**src/rtl/sodor_verif_pkg.sv**
```systemverilog
// rtl/sodor_verif_pkg.sv - shared constants and types for the Sodor verification harness
package sodor_verif_pkg;

   // Canonical RISC-V NOP: addi x0, x0, 0
   localparam logic [31:0] RV_NOP = 32'h0000_0013;

   // Major opcodes used by the constrained-instruction generator
   localparam logic [6:0] OPC_OP     = 7'b0110011;
   localparam logic [6:0] OPC_OP_IMM = 7'b0010011;
   localparam logic [6:0] OPC_BRANCH = 7'b1100011;

   // Responder operating mode: program preload, then fetch service
   typedef enum logic {
      ST_LOAD  = 1'b0,
      ST_SERVE = 1'b1
   } resp_state_t;

endpackage

```
**src/rtl/sodor_resp_delay.sv**
```systemverilog
// rtl/sodor_resp_delay.sv - fixed-depth valid/data pipeline for imem responses
module sodor_resp_delay
   import sodor_verif_pkg::*;
#(
   parameter int LATENCY = 1
) (
   input  logic        clock,
   input  logic        reset,
   input  logic        in_valid,
   input  logic [31:0] in_data,
   output logic        out_valid,
   output logic [31:0] out_data
);

   logic        valid_q [LATENCY];
   logic [31:0] data_q  [LATENCY];

   // Shift valid/data one stage per cycle; empty slots carry NOP so the
   // output data is never stale or unknown while valid is low.
   always_ff @(posedge clock or negedge reset) begin
      if (!reset) begin
         for (int i = 0; i < LATENCY; i++) begin
            valid_q[i] <= 1'b0;
            data_q[i]  <= RV_NOP;
         end
      end else begin
         valid_q[0] <= in_valid;
         data_q[0]  <= in_valid ? in_data : RV_NOP;
         for (int i = 1; i < LATENCY; i++) begin
            valid_q[i] <= valid_q[i-1];
            data_q[i]  <= data_q[i-1];
         end
      end
   end

   assign out_valid = valid_q[LATENCY-1];
   assign out_data  = data_q[LATENCY-1];

endmodule

```
**src/rtl/sodor_imem_responder.sv**
```systemverilog
// rtl/sodor_imem_responder.sv - preloadable instruction memory answering Sodor fetches
module sodor_imem_responder
   import sodor_verif_pkg::*;
#(
   parameter int          DEPTH     = 16,
   parameter logic [31:0] BASE_ADDR = 32'h0000_0000,
   parameter int          LATENCY   = 1
) (
   input  logic                       clock,
   input  logic                       reset,
   input  logic                       load_valid,
   output logic                       load_ready,
   input  logic [31:0]                load_data,
   input  logic                       load_last,
   input  logic                       req_valid,
   output logic                       req_ready,
   input  logic [31:0]                req_addr,
   output logic                       resp_valid,
   output logic [31:0]                resp_data,
   output logic [$clog2(DEPTH):0]     loaded_count,
   output logic                       serving,
   output logic                       misaligned_err,
   output logic                       range_err,
   output logic [15:0]                fetch_count
);

   localparam int             IW      = $clog2(DEPTH);
   localparam int             CW      = IW + 1;
   localparam logic [CW-1:0]  DEPTH_C = CW'(DEPTH);

   resp_state_t    state_q;
   resp_state_t    state_d;
   logic [CW-1:0]  count_q;
   logic [31:0]    mem [DEPTH];
   logic           load_fire;
   logic           req_fire;
   logic           req_misaligned;
   logic           req_out_of_range;
   logic [29:0]    req_index;
   logic [31:0]    rd_data;
   logic           mis_q;
   logic           rng_q;
   logic [15:0]    fetch_q;

   // Mode register; only reset leaves SERVE
   always_ff @(posedge clock or negedge reset) begin
      if (!reset) begin
         state_q <= ST_LOAD;
      end else begin
         state_q <= state_d;
      end
   end

   // Next mode and handshake readiness
   always_comb begin
      state_d    = state_q;
      load_ready = 1'b0;
      req_ready  = 1'b0;
      case (state_q)
         ST_LOAD: begin
            load_ready = (count_q != DEPTH_C);
            if (load_valid && load_ready &&
                (load_last || count_q == DEPTH_C - CW'(1))) begin
               state_d = ST_SERVE;
            end
         end
         ST_SERVE: begin
            req_ready = 1'b1;
         end
         default: begin
            state_d = ST_LOAD;
         end
      endcase
   end

   assign load_fire = load_valid & load_ready;
   assign req_fire  = req_valid & req_ready;

   // Number of program words captured so far
   always_ff @(posedge clock or negedge reset) begin
      if (!reset) begin
         count_q <= '0;
      end else if (load_fire) begin
         count_q <= count_q + CW'(1);
      end
   end

   // Program storage; contents survive reset, the count gates every read
   always_ff @(posedge clock) begin
      if (load_fire) begin
         mem[count_q[IW-1:0]] <= load_data;
      end
   end

   // Address decode: subtraction wraps, so addresses below the base land
   // at huge indices and fall out of range naturally.
   assign req_index        = 30'((req_addr - BASE_ADDR) >> 2);
   assign req_misaligned   = (req_addr[1:0] != 2'b00);
   assign req_out_of_range = (req_index >= 30'(count_q));
   assign rd_data          = (req_misaligned || req_out_of_range) ?
                             RV_NOP : mem[req_index[IW-1:0]];

   // Sticky fault flags, set in the cycle the offending request is accepted
   always_ff @(posedge clock or negedge reset) begin
      if (!reset) begin
         mis_q <= 1'b0;
         rng_q <= 1'b0;
      end else if (req_fire) begin
         mis_q <= mis_q | req_misaligned;
         rng_q <= rng_q | req_out_of_range;
      end
   end

   sodor_resp_delay #(
      .LATENCY (LATENCY)
   ) u_delay (
      .clock     (clock),
      .reset     (reset),
      .in_valid  (req_fire),
      .in_data   (rd_data),
      .out_valid (resp_valid),
      .out_data  (resp_data)
   );

   // Count issued responses, wrapping at 16 bits
   always_ff @(posedge clock or negedge reset) begin
      if (!reset) begin
         fetch_q <= '0;
      end else if (resp_valid) begin
         fetch_q <= fetch_q + 16'd1;
      end
   end

   assign loaded_count   = count_q;
   assign serving        = (state_q == ST_SERVE);
   assign misaligned_err = mis_q;
   assign range_err      = rng_q;
   assign fetch_count    = fetch_q;

endmodule

```
**config.mk**
```make
export PLATFORM = ihp-sg13g2
export DESIGN_NAME = sodor_imem_responder
export DESIGN_NICKNAME = d
export VERILOG_FILES = /design/src/rtl/sodor_verif_pkg.sv /design/src/rtl/sodor_resp_delay.sv /design/src/rtl/sodor_imem_responder.sv
export SDC_FILE = /design/constraint.sdc
export NUM_CORES = 1
export LEC_CHECK = 0
export ABC_CLOCK_PERIOD_IN_PS = 3300
export BUFFER_PORTS_ARGS = -buffer_cell sg13g2_buf_2
export CAP_MARGIN = 10
export CORE_MARGIN = 30
export CORE_UTILIZATION = 60
export CTS_CLUSTER_SIZE = 5
export DETAILED_ROUTE_END_ITERATION = 16
export PLACE_DENSITY = 0.79
export SYNTH_ARGS = -nofsm -noshare
export SYNTH_HDL_FRONTEND = slang
export SYNTH_SLANG_ARGS = --single-unit
```
**constraint.sdc**
```tcl
create_clock -name clock -period 3.3 [get_ports clock]
set_clock_uncertainty 0.15 [all_clocks]
set_input_delay 0.165 -clock clock [delete_from_list [all_inputs] [get_ports clock]]
set_output_delay 0.165 -clock clock [all_outputs]
set_load 0.005 [all_outputs]
```
==> flow_summary.json, run 1 <==
{
  "routedWlPerCell_um": 35.8,
  "track_usage_pct": 10.0,
  "rows": 74,
  "slew_viol_final": 0,
  "synth_seq_cells": 569,
  "clock_latency_ps": 380,
  "peakVddDrop_v": 0.00406,
  "yosysSeqAreaShare_pct": 58.7,
  "layout-drive-gt1-share_pct": 13.8,
  "yosysMostFrequentCell": "dfrbpq_1",
  "max_freq_ghz": 0.438,
  "hold_viol": 0,
  "yosysTopAreaCell": "dfrbpq_1",
  "dp.final_hpwl_um": 63500,
  "grt_start_max_net_pins": 17,
  "cts_setup_buffers": 0,
  "metal4WireLength_um": 2010,
  "status": "finished, violations left",
  "die_height_um": 341,
  "clkSinkCount": 569,
  "vias_per_cell": 6.13,
  "syn-cell-area_um2": 47400,
  "power_density_nw_per_um2": 360,
  "syn_to_final_growth_pct": 25.8,
  "io_buffers": 127,
  "nWellTaps": 0,
  "worst_ep_arrival_time_ps": 2380,
  "violations": "fanout limit",
  "cts_buffers": 163,
  "diodes": 0,
  "clkSlewWorstSetupHoldPaths_ps": 20,
  "cap_violations": 0,
  "totalNegativeSetupSlack_ps": 0,
  "initial_core_util_pct": 60.4,
  "rrSetupSlack_ps": 1070,
  "path_class": "in -> reg",
  "period_minus_slack_ps": 2280,
  "power.total_mw": 21.5,
  "yosys-top-cells-count": "dfrbpq_1, mux2_1, mux4_1",
  "metal3_length_um": 40400,
  "clockBufferDepth": 4,
  "endpoint_kind": "flop",
  "startpoint_type": "primary input",
  "nets": 2572,
  "overflow": 0,
  "ant_nets": 0,
  "dr.pass1.iters": 5,
  "die_width_um": 341,
  "dieArea_um2": 116000,
  "yosys_warnings": 1,
  "cts-root-buf": "buf_16",
  "maxUsedRoutingLayer": "Metal5",
  "antenna_found_initial": 0,
  "metal2_length_um": 47600,
  "synth_area_leaders": "dfrbpq_1, mux2_1, mux4_1, buf_8, buf_1",
  "required_ps": 3390,
  "grt_pass1_vias": 16916,
  "first_iter_violations": 767,
  "num_vias": 15425,
  "grt_pass1_wl_um": 135000,
  "synth_flop_cell": "dfrbpq_1",
  "relSlewSlack_pct": 73.4,
  "cts_tree": "built",
  "synth.distinct_cells": 37,
  "post-route-period-util_pct": 69.2,
  "drv_fanout": 1,
  "max_slew.worst_pin.slew_ps": 667,
  "setup_violations": 0,
  "cp_max_fo": 8,
  "synth_top_area_share_pct": 58.7,
  "hold_class": "in -> reg",
  "rsz0062_at_grt": "false",
  "routed_wl_um": 90000,
  "gp_congestion": 0.534,
  "syn_inst": 1642,
  "cts_resized": 0,
  "leakagePower_nw": 1740,
  "core_area_um2": 78500,
  "num_io_pins": 128,
  "htreeDepth": 5,
  "drc_errors": 0,
  "synth_area_per_cell_um2": 28.9
}
-- layout by cell type, fill, tap and decap left out, drive strengths merged --
master,Yosys,routed
nor4,7,7
a22oi,52,52
buf,197,516
or4,1,1
mux4,128,128
o21ai,5,5
nand2b,10,10
mux2,518,518
and2,4,4
dlygate4sd3,0,43
a221oi,2,2
nor3,6,6
nor2,23,23
nor2b,16,16
nand3b,2,2
nand3,10,10
dfrbpq,569,569
xnor2,13,13
xor2,5,5
nand2,20,20
tiehi,1,512
a21oi,37,37
inv,8,9
and4,1,1
or2,1,1
nand4,4,4
a21o,2,2
-- per-layer routing --
metal / vias up / global-route usage [%]
Metal1: 7849 / -
Metal2: 7287 / 24.5
Metal3: 287 / 16.2
Metal4: 2 / 0.174
Metal5: - / 0
-- critical path, stage by stage --
cell and delay [ps]:
dlygate4sd3_1 370, buf_2 80, nor4_1 110, dlygate4sd3_1 410
nand3_1 130, nor4_2 140, nand2b_1 390, buf_4 230
buf_1 240, a21oi_2 110
-- repair_timing --
action / 4_1_cts / 5_1_grt
hold buffers: 43 / 0
setup endpoints to repair: 0 / 0
endpoints found under the hold margin: 340 / 0
-- stage by stage --
step	utilization [%]	setup WS [ps]	instances	area (um^2)	hold slack, ps
global route	76.0	877	2516	59700	59.4
global placement	64.9	1100	2295	51000	122
finish	76.0	1020	2516	59700	95.0
floorplan	-	2020	2153	51200	112
CTS	76.0	1030	2516	59700	26.1
detailed placement	64.9	1080	2295	51000	125
-- path summary, 6_finish.rpt --
path / start / endpoint / cells after the start
max: req_addr[23] / u_delay.out_data[17] / 10
min: req_addr[2] / u_delay.out_data[2] / 4
max reg2reg: loaded_count[0] / mem[3][17] / 5
min reg2reg: misaligned_err / misaligned_err / 1
max in group asynchronous: reset / u_delay.out_data[14] / 4
min in group asynchronous: reset / fetch_count[6] / 2
-- final cells by class --
cell class	count	area, um^2
multi-input cells	867	16600
inverters	8	47.2
clock buffers	177	8030
tie cells	512	3720
clock inverters	1	5.44
fillers	2674	18800
flip-flops and latches	569	27900
repair buffers	382	3410
-- sequential cells by signal, indices dropped and copies added, names as in the netlist --
register,flops
loaded_count,5
range_err,1
fetch_count,16
misaligned_err,1
u_delay.out_data,32
serving,1
mem,512
u_delay.out_valid,1
-- where the power goes --
group | switching [mW] | internal (mW) | total, mW
sequential | 0.165 | 9.89 | 10.1
clock | 2.76 | 7.78 | 10.5
combinational | 0.391 | 0.503 | 0.894
-- cell families after synthesis --
| logic type | synth area share [%] |
|---|---|
| AO/OA/AOI/OAI | 2.31 |
| XOR/XNOR | 0.551 |
| buffers and inverters | 6.21 |
| flip-flops | 58.7 |
| multiplexers | 30.1 |
| other | 0.0153 |
| AND/OR/NAND/NOR | 2.07 |
Note: power is estimated with default switching activity, not from simulation.
==> run 2: changes to the inputs <==
--- a/config.mk
+++ b/config.mk
@@ -5,7 +5,8 @@
 export SDC_FILE = /design/constraint.sdc
 export NUM_CORES = 1
 export LEC_CHECK = 0
-export ABC_CLOCK_PERIOD_IN_PS = 3300
+export ABC_AREA = 1
+export ABC_CLOCK_PERIOD_IN_PS = 2300
 export BUFFER_PORTS_ARGS = -buffer_cell sg13g2_buf_2
 export CAP_MARGIN = 10
 export CORE_MARGIN = 30
==> constraint.sdc (replaced) <==
create_clock -name clock -period 2.3 [get_ports clock]
set_clock_uncertainty 0.15 [all_clocks]
set_input_delay 0.115 -clock clock [delete_from_list [all_inputs] [get_ports clock]]
set_output_delay 0.115 -clock clock [all_outputs]
set_load 0.005 [all_outputs]
==> run 2 against run 1 <==
Critical path depth up 2. Critical endpoint is now mem[11][18]. Global-route usage up 2.1 points. Sequential power up 29%. The flow still finishes with violations (fanout limit). Synthesized cell count up 82%. Critical path type is now reg -> reg. Largest power group unchanged.
==> flow_summary.json, run 2 <==
{
  "status": "finished, violations left",
  "violations": "fanout limit",
  "maxUsedRoutingLayer": "Metal5",
  "gp_congestion": 0.501,
  "initial_core_util_pct": 60.3,
  "crit_family": "simple AND/OR/NAND/NOR gates",
  "metal2_length_um": 59100,
  "worst_ep_arrival_time_ps": 2330,
  "cts_setup_buffers": 0,
  "vias_per_cell": 6.20,
  "final_cells": 3980,
  "hold_class": "in -> reg",
  "grt_start_max_net_pins": 17,
  "max_freq_ghz": 0.449,
  "synth_area_per_cell_um2": 16.2,
  "die_width_um": 344,
  "layout-drive-gt1-share_pct": 8.89,
  "htreeDepth": 5,
  "power_density_nw_per_um2": 468,
  "crit_buf_inv": 4,
  "place_area_um2": 53500,
  "required_ps": 2400,
  "core_area_um2": 80400,
  "synth_area_leaders": "dfrbpq_1, a21oi_1, o21ai_1, nor2_1, nand2_1",
  "final_common_cell": "dfrbpq_1",
  "clkSlewWorstSetupHoldPaths_ps": 20,
  "yosysSeqAreaShare_pct": 57.5,
  "dr.pass1.iters": 5,
  "syn-cell-area_um2": 48500,
  "setup_violations": 0,
  "synth_top_area_share_pct": 57.5,
  "worstHoldStart": "req_addr[2]",
  "die_height_um": 344,
  "first_iter_violations": 1782,
  "nWellTaps": 0,
  "num_io_pins": 128,
  "yosysTopAreaCell": "dfrbpq_1",
  "syn_to_final_growth_pct": 28.4,
  "cap_violations": 0,
  "grt_pass1_wl_um": 169000,
  "startpoint_type": "flop",
  "crit_slowest_cell": "nor2_1",
  "synth_seq_cells": 569,
  "period_minus_slack_ps": 2230,
  "drv_fanout": 1,
  "slew_viol_final": 0,
  "endpoint_kind": "flop",
  "worst_path_largest_cell_delay_ps": 320,
  "num_vias": 24661,
  "yosysMostFrequentCell": "dfrbpq_1",
  "synth_flop_cell": "dfrbpq_1",
  "largest_reg_flops": 512,
  "dieArea_um2": 119000,
  "syn_inst": 2996,
  "path_class": "reg -> reg",
  "track_usage_pct": 12.1,
  "antenna_found_initial": 0,
  "reg2reg_from": "loaded_count[2]",
  "peakVddDrop_v": 0.0103,
  "fin_area_um2": 62300,
  "synth.distinct_cells": 29,
  "yosys_warnings": 1,
  "hold_viol": 0,
  "cp_max_fo": 8,
  "path_cells": "inv_2 > nand2_2 > nor4_1 > nor2b_1 > nand2_2 > inv_2 > nand2_2 > nor2_1 > buf_2 > buf_1 > nor2_1 > a21oi_1",
  "totalNegativeSetupSlack_ps": 0,
  "overflow": 0,
  "cts_buffers": 163,
  "post-route-period-util_pct": 96.8,
  "yosys-top-cells-count": "dfrbpq_1, a21oi_1, o21ai_1",
  "max_slew.worst_pin.slew_ps": 359,
  "ff2ff_path_depth": 12,
  "dp.final_hpwl_um": 78600,
  "leakagePower_nw": 1670,
  "cts-root-buf": "buf_16",
  "ant_nets": 0,
  "routed_wl_um": 111000,
  "critical_path_depth": 12,
  "drc_errors": 0,
  "cts_tree": "built",
  "relSlewSlack_pct": 85.7,
  "grt_pass1_vias": 23706,
  "layout_common_cells": "dfrbpq_1, a21oi_1, tiehi, o21ai_1, nor2_1",
  "nets": 4036,
  "clockBufferDepth": 4,
  "rsz0062_at_grt": "false",
  "clock_latency_ps": 390,
  "metal3_length_um": 43300,
  "dp.cells": 3757,
  "min_path_cells": 5,
  "io_buffers": 127,
  "rows": 75,
  "diodes": 0,
  "worstSetupStartpoint": "loaded_count[2]",
  "clkSinkCount": 569,
  "metal4WireLength_um": 8580,
  "crit_path_frequent_cell": "nand2_2",
  "routedWlPerCell_um": 27.9
}
## run 2: cell types whose count changed in the layout (fill, tap and decap cells not counted), sizes merged, moves of 182 or more
cell / previous run / this run
o21ai: 5 / 487
nor2: 23 / 416
nand2: 20 / 212
a21oi: 37 / 560
mux2: 518 / 15
inv: 9 / 257
buf: 516 / 698
## run 2: routing by layer
metal   track usage (%)  vias to the layer above
Metal1                -                    11864
Metal2             32.4                    11489
Metal3             16.9                     1293
Metal4            0.714                       15
Metal5                0                        -
## run 2: cell families (layout without fill, tap and decap cells)
family | after synthesis | count (layout) | synth area share [%]
AND/OR/NAND/NOR | 809 | 809 | 12.9
buffers and inverters | 527 | 1000 | 8.72
flip-flops | 569 | 569 | 57.5
AO/OA/AOI/OAI | 1062 | 1062 | 19.9
XOR/XNOR | 13 | 13 | 0.389
multiplexers | 15 | 15 | 0.561
other | 1 | 512 | 0.0150
## run 2: power by group
part	internal, mW	switching [mW]	total, mW
logic	0.290	0.620	0.910
registers	13.0	0.0359	13.0
clock network	11.2	4.06	15.2
## run 2: worst paths after layout
check	endpoint	slack (ps)
max reg2reg	mem[11][18]	70
min	u_delay.out_data[31]	80
max in group asynchronous	u_delay.out_data[30]	1170
min in group asynchronous	fetch_count[11]	230
max	mem[11][18]	70
min reg2reg	fetch_count[15]	130
## run 2: worst min-delay path, cell delays in order
cell	delay [ps]
buf_2	100
o21ai_1	110
a22oi_1	60
nor2_1	100
nor3_1	100
## run 2: area by class of cell
class | count | area (um^2)
clock buffers | 177 | 8030
clock inverters | 1 | 5.44
fillers | 3065 | 18100
inverters | 256 | 1400
multi-input cells | 1899 | 16400
flip-flops and latches | 569 | 27900
tie cells | 512 | 3720
repair buffers | 566 | 4860
## run 2: through the flow
| step | power, mW | utilization (%) | hold slack, ps | worst slack [ps] |
|---|---|---|---|---|
| finish | 29.2 | 77.5 | 80.9 | 74.7 |
| global route | 29.7 | 77.5 | 68.0 | 2.13 |
| CTS | 29.1 | 77.4 | 2.09 | 105 |
| detailed placement | 13.9 | 66.5 | 127 | 142 |
| global placement | 13.9 | 66.5 | 121 | 247 |
| floorplan | 13.6 | - | 62.0 | 771 |
## run 2: repair_timing
item,4_1_cts,5_1_grt
endpoints found under the setup margin,0,31
endpoints found under the hold margin,308,3
hold buffers,44,1
resized for setup,0,10
==> run 3: changes to the inputs <==
--- a/config.mk
+++ b/config.mk
@@ -5,7 +5,6 @@
 export SDC_FILE = /design/constraint.sdc
 export NUM_CORES = 1
 export LEC_CHECK = 0
-export ABC_AREA = 1
 export ABC_CLOCK_PERIOD_IN_PS = 2300
 export BUFFER_PORTS_ARGS = -buffer_cell sg13g2_buf_2
 export CAP_MARGIN = 10
==> run 3 against run 2 <==
Worst setup slack improved by 37 ps. Design area fell by 3.6%. Global-route usage fell by 1.8 points. Total power rose by 6.0%. Highest routed layer unchanged. First-iteration DRC count fell by 54%. The flow still finishes with violations (fanout limit). Sequential share of layout area rose by 1.7 points. Flip-flop and latch count did not move. Critical endpoint is now range_err. Critical path type is now in -> reg. Core utilization fell by 0.98 points.
==> flow_summary.json, run 3 (synthesized netlist as in run 1, its figures left out) <==
{
  "status": "finished, violations left",
  "violations": "fanout limit",
  "leakagePower_nw": 1740,
  "fillCellCount": 2611,
  "top_usage_layer": "Metal2",
  "routed_wl_um": 92400,
  "antenna_found_initial": 0,
  "clockBufferDepth": 4,
  "overflow": 0,
  "cts_resized": 0,
  "slew_viol_final": 0,
  "hold_viol": 0,
  "dp.cells": 2314,
  "peakVddDrop_v": 0.00709,
  "path_class": "in -> reg",
  "final_core_util_pct": 76.5,
  "worst_path_largest_cell_delay_ps": 450,
  "metal2_length_um": 49000,
  "worst_ep_arrival_time_ps": 2310,
  "grt_use_metal2_pct": 24.9,
  "startpoint_type": "primary input",
  "setup_violations": 0,
  "cts_tree": "built",
  "worstHoldStart": "fetch_count[15]",
  "metal4WireLength_um": 1770,
  "final_cells": 2536,
  "rsz0062_at_grt": "false",
  "final-seq-area_um2": 27900,
  "path_cells": "dlygate4sd3_1 > buf_2 > nor4_1 > dlygate4sd3_1 > nand3_1 > dlygate4sd3_1 > or4_1 > dlygate4sd3_1 > a21o_1",
  "gp_congestion": 0.533,
  "dr.pass1.iters": 5,
  "use_metal4_pct": 0.116,
  "endpoint_kind": "flop",
  "syn_to_final_growth_pct": 26.6,
  "setup_slack_ps": 112,
  "largest_reg_flops": 512,
  "num_io_pins": 128,
  "first_iter_violations": 820,
  "clkSinkCount": 569,
  "grt_start_max_net_pins": 17,
  "io_buffers": 127,
  "crit_slowest_cell": "dlygate4sd3_1",
  "cap_violations": 0,
  "crit_family": "buffers and inverters",
  "grt_pass1_wl_um": 138000,
  "nets": 2592,
  "required_ps": 2420,
  "max_slew.worst_pin.slew_ps": 570,
  "max_freq_ghz": 0.457,
  "multi_input_area_um2": 16600,
  "layout_common_cells": "dfrbpq_1, mux2_1, tiehi, buf_16, buf_1",
  "totalNegativeSetupSlack_ps": 0,
  "grtUsagemetal3_pct": 16.8,
  "layout-drive-gt1-share_pct": 15.5,
  "die_height_um": 341,
  "power_density_nw_per_um2": 514,
  "core_area_um2": 78500,
  "clkSlewWorstSetupHoldPaths_ps": 20,
  "worstSetupStartpoint": "req_addr[23]",
  "reg2reg_from": "loaded_count[2]",
  "period_minus_slack_ps": 2190,
  "cp_max_fo": 2,
  "dieArea_um2": 116000,
  "hold_class": "reg -> reg",
  "track_usage_pct": 10.2,
  "rows": 74,
  "crit_buf_inv": 5,
  "power.total_mw": 30.9,
  "final_common_cell": "dfrbpq_1",
  "cts-root-buf": "buf_16",
  "die_width_um": 341,
  "relSlewSlack_pct": 77.2,
  "post-route-period-util_pct": 95.1,
  "vias_per_cell": 6.19,
  "num_vias": 15703,
  "dp.final_hpwl_um": 64800,
  "ant_nets": 0,
  "crit_path_frequent_cell": "dlygate4sd3_1",
  "grt_pass1_vias": 17330,
  "pre_cts_ws_ps": 431,
  "htreeDepth": 5,
  "cts_buffers": 163,
  "clock_latency_ps": 380,
  "routedWlPerCell_um": 36.4,
  "diodes": 0,
  "drv_fanout": 1,
  "nWellTaps": 0,
  "initial_core_util_pct": 60.4,
  "drc_errors": 0,
  "metal3_length_um": 41600
}
## run 3: area by class of cell
cell class,instances,area share [%]
clock buffer,177,13.4
clock inverter,1,0.00906
inverter,8,0.0785
multi-input combinational,867,27.7
sequential,569,46.4
tie,512,6.19
timing repair buffer,402,6.29
## run 3: stage by stage
stage	hold slack (ps)	instance area (um^2)
after floorplan	62.0	51200
after global placement	124	51300
after detailed placement	123	51300
after CTS	79.5	60100
after global routing	104	60100
final	134	60100
## run 3: final timing paths
path,endpoint,slack [ps],cells after the start
max reg2reg,mem[8][18],430,6
max,range_err,110,9
min in group asynchronous,fetch_count[5],180,2
min reg2reg,fetch_count[15],130,1
min,fetch_count[15],130,1
max in group asynchronous,loaded_count[1],1160,5
## run 3: timing repair
action                    4_1_cts  5_1_grt
hold endpoints to repair      365        0
hold buffers                   44        0
setup buffers                   0        0
## run 3: layer usage
layer / up-vias / part of all wire [%]
Metal5: - / 0.027
Metal4: 2 / 1.9
Metal3: 249 / 45
Metal2: 7582 / 53
Metal1: 7870 / -
## run 3: report_power, final
group	switching [mW]	total [mW]	internal, mW
Clock	4.00	15.2	11.2
Combinational	0.576	1.30	0.726
Sequential	0.248	14.4	14.2
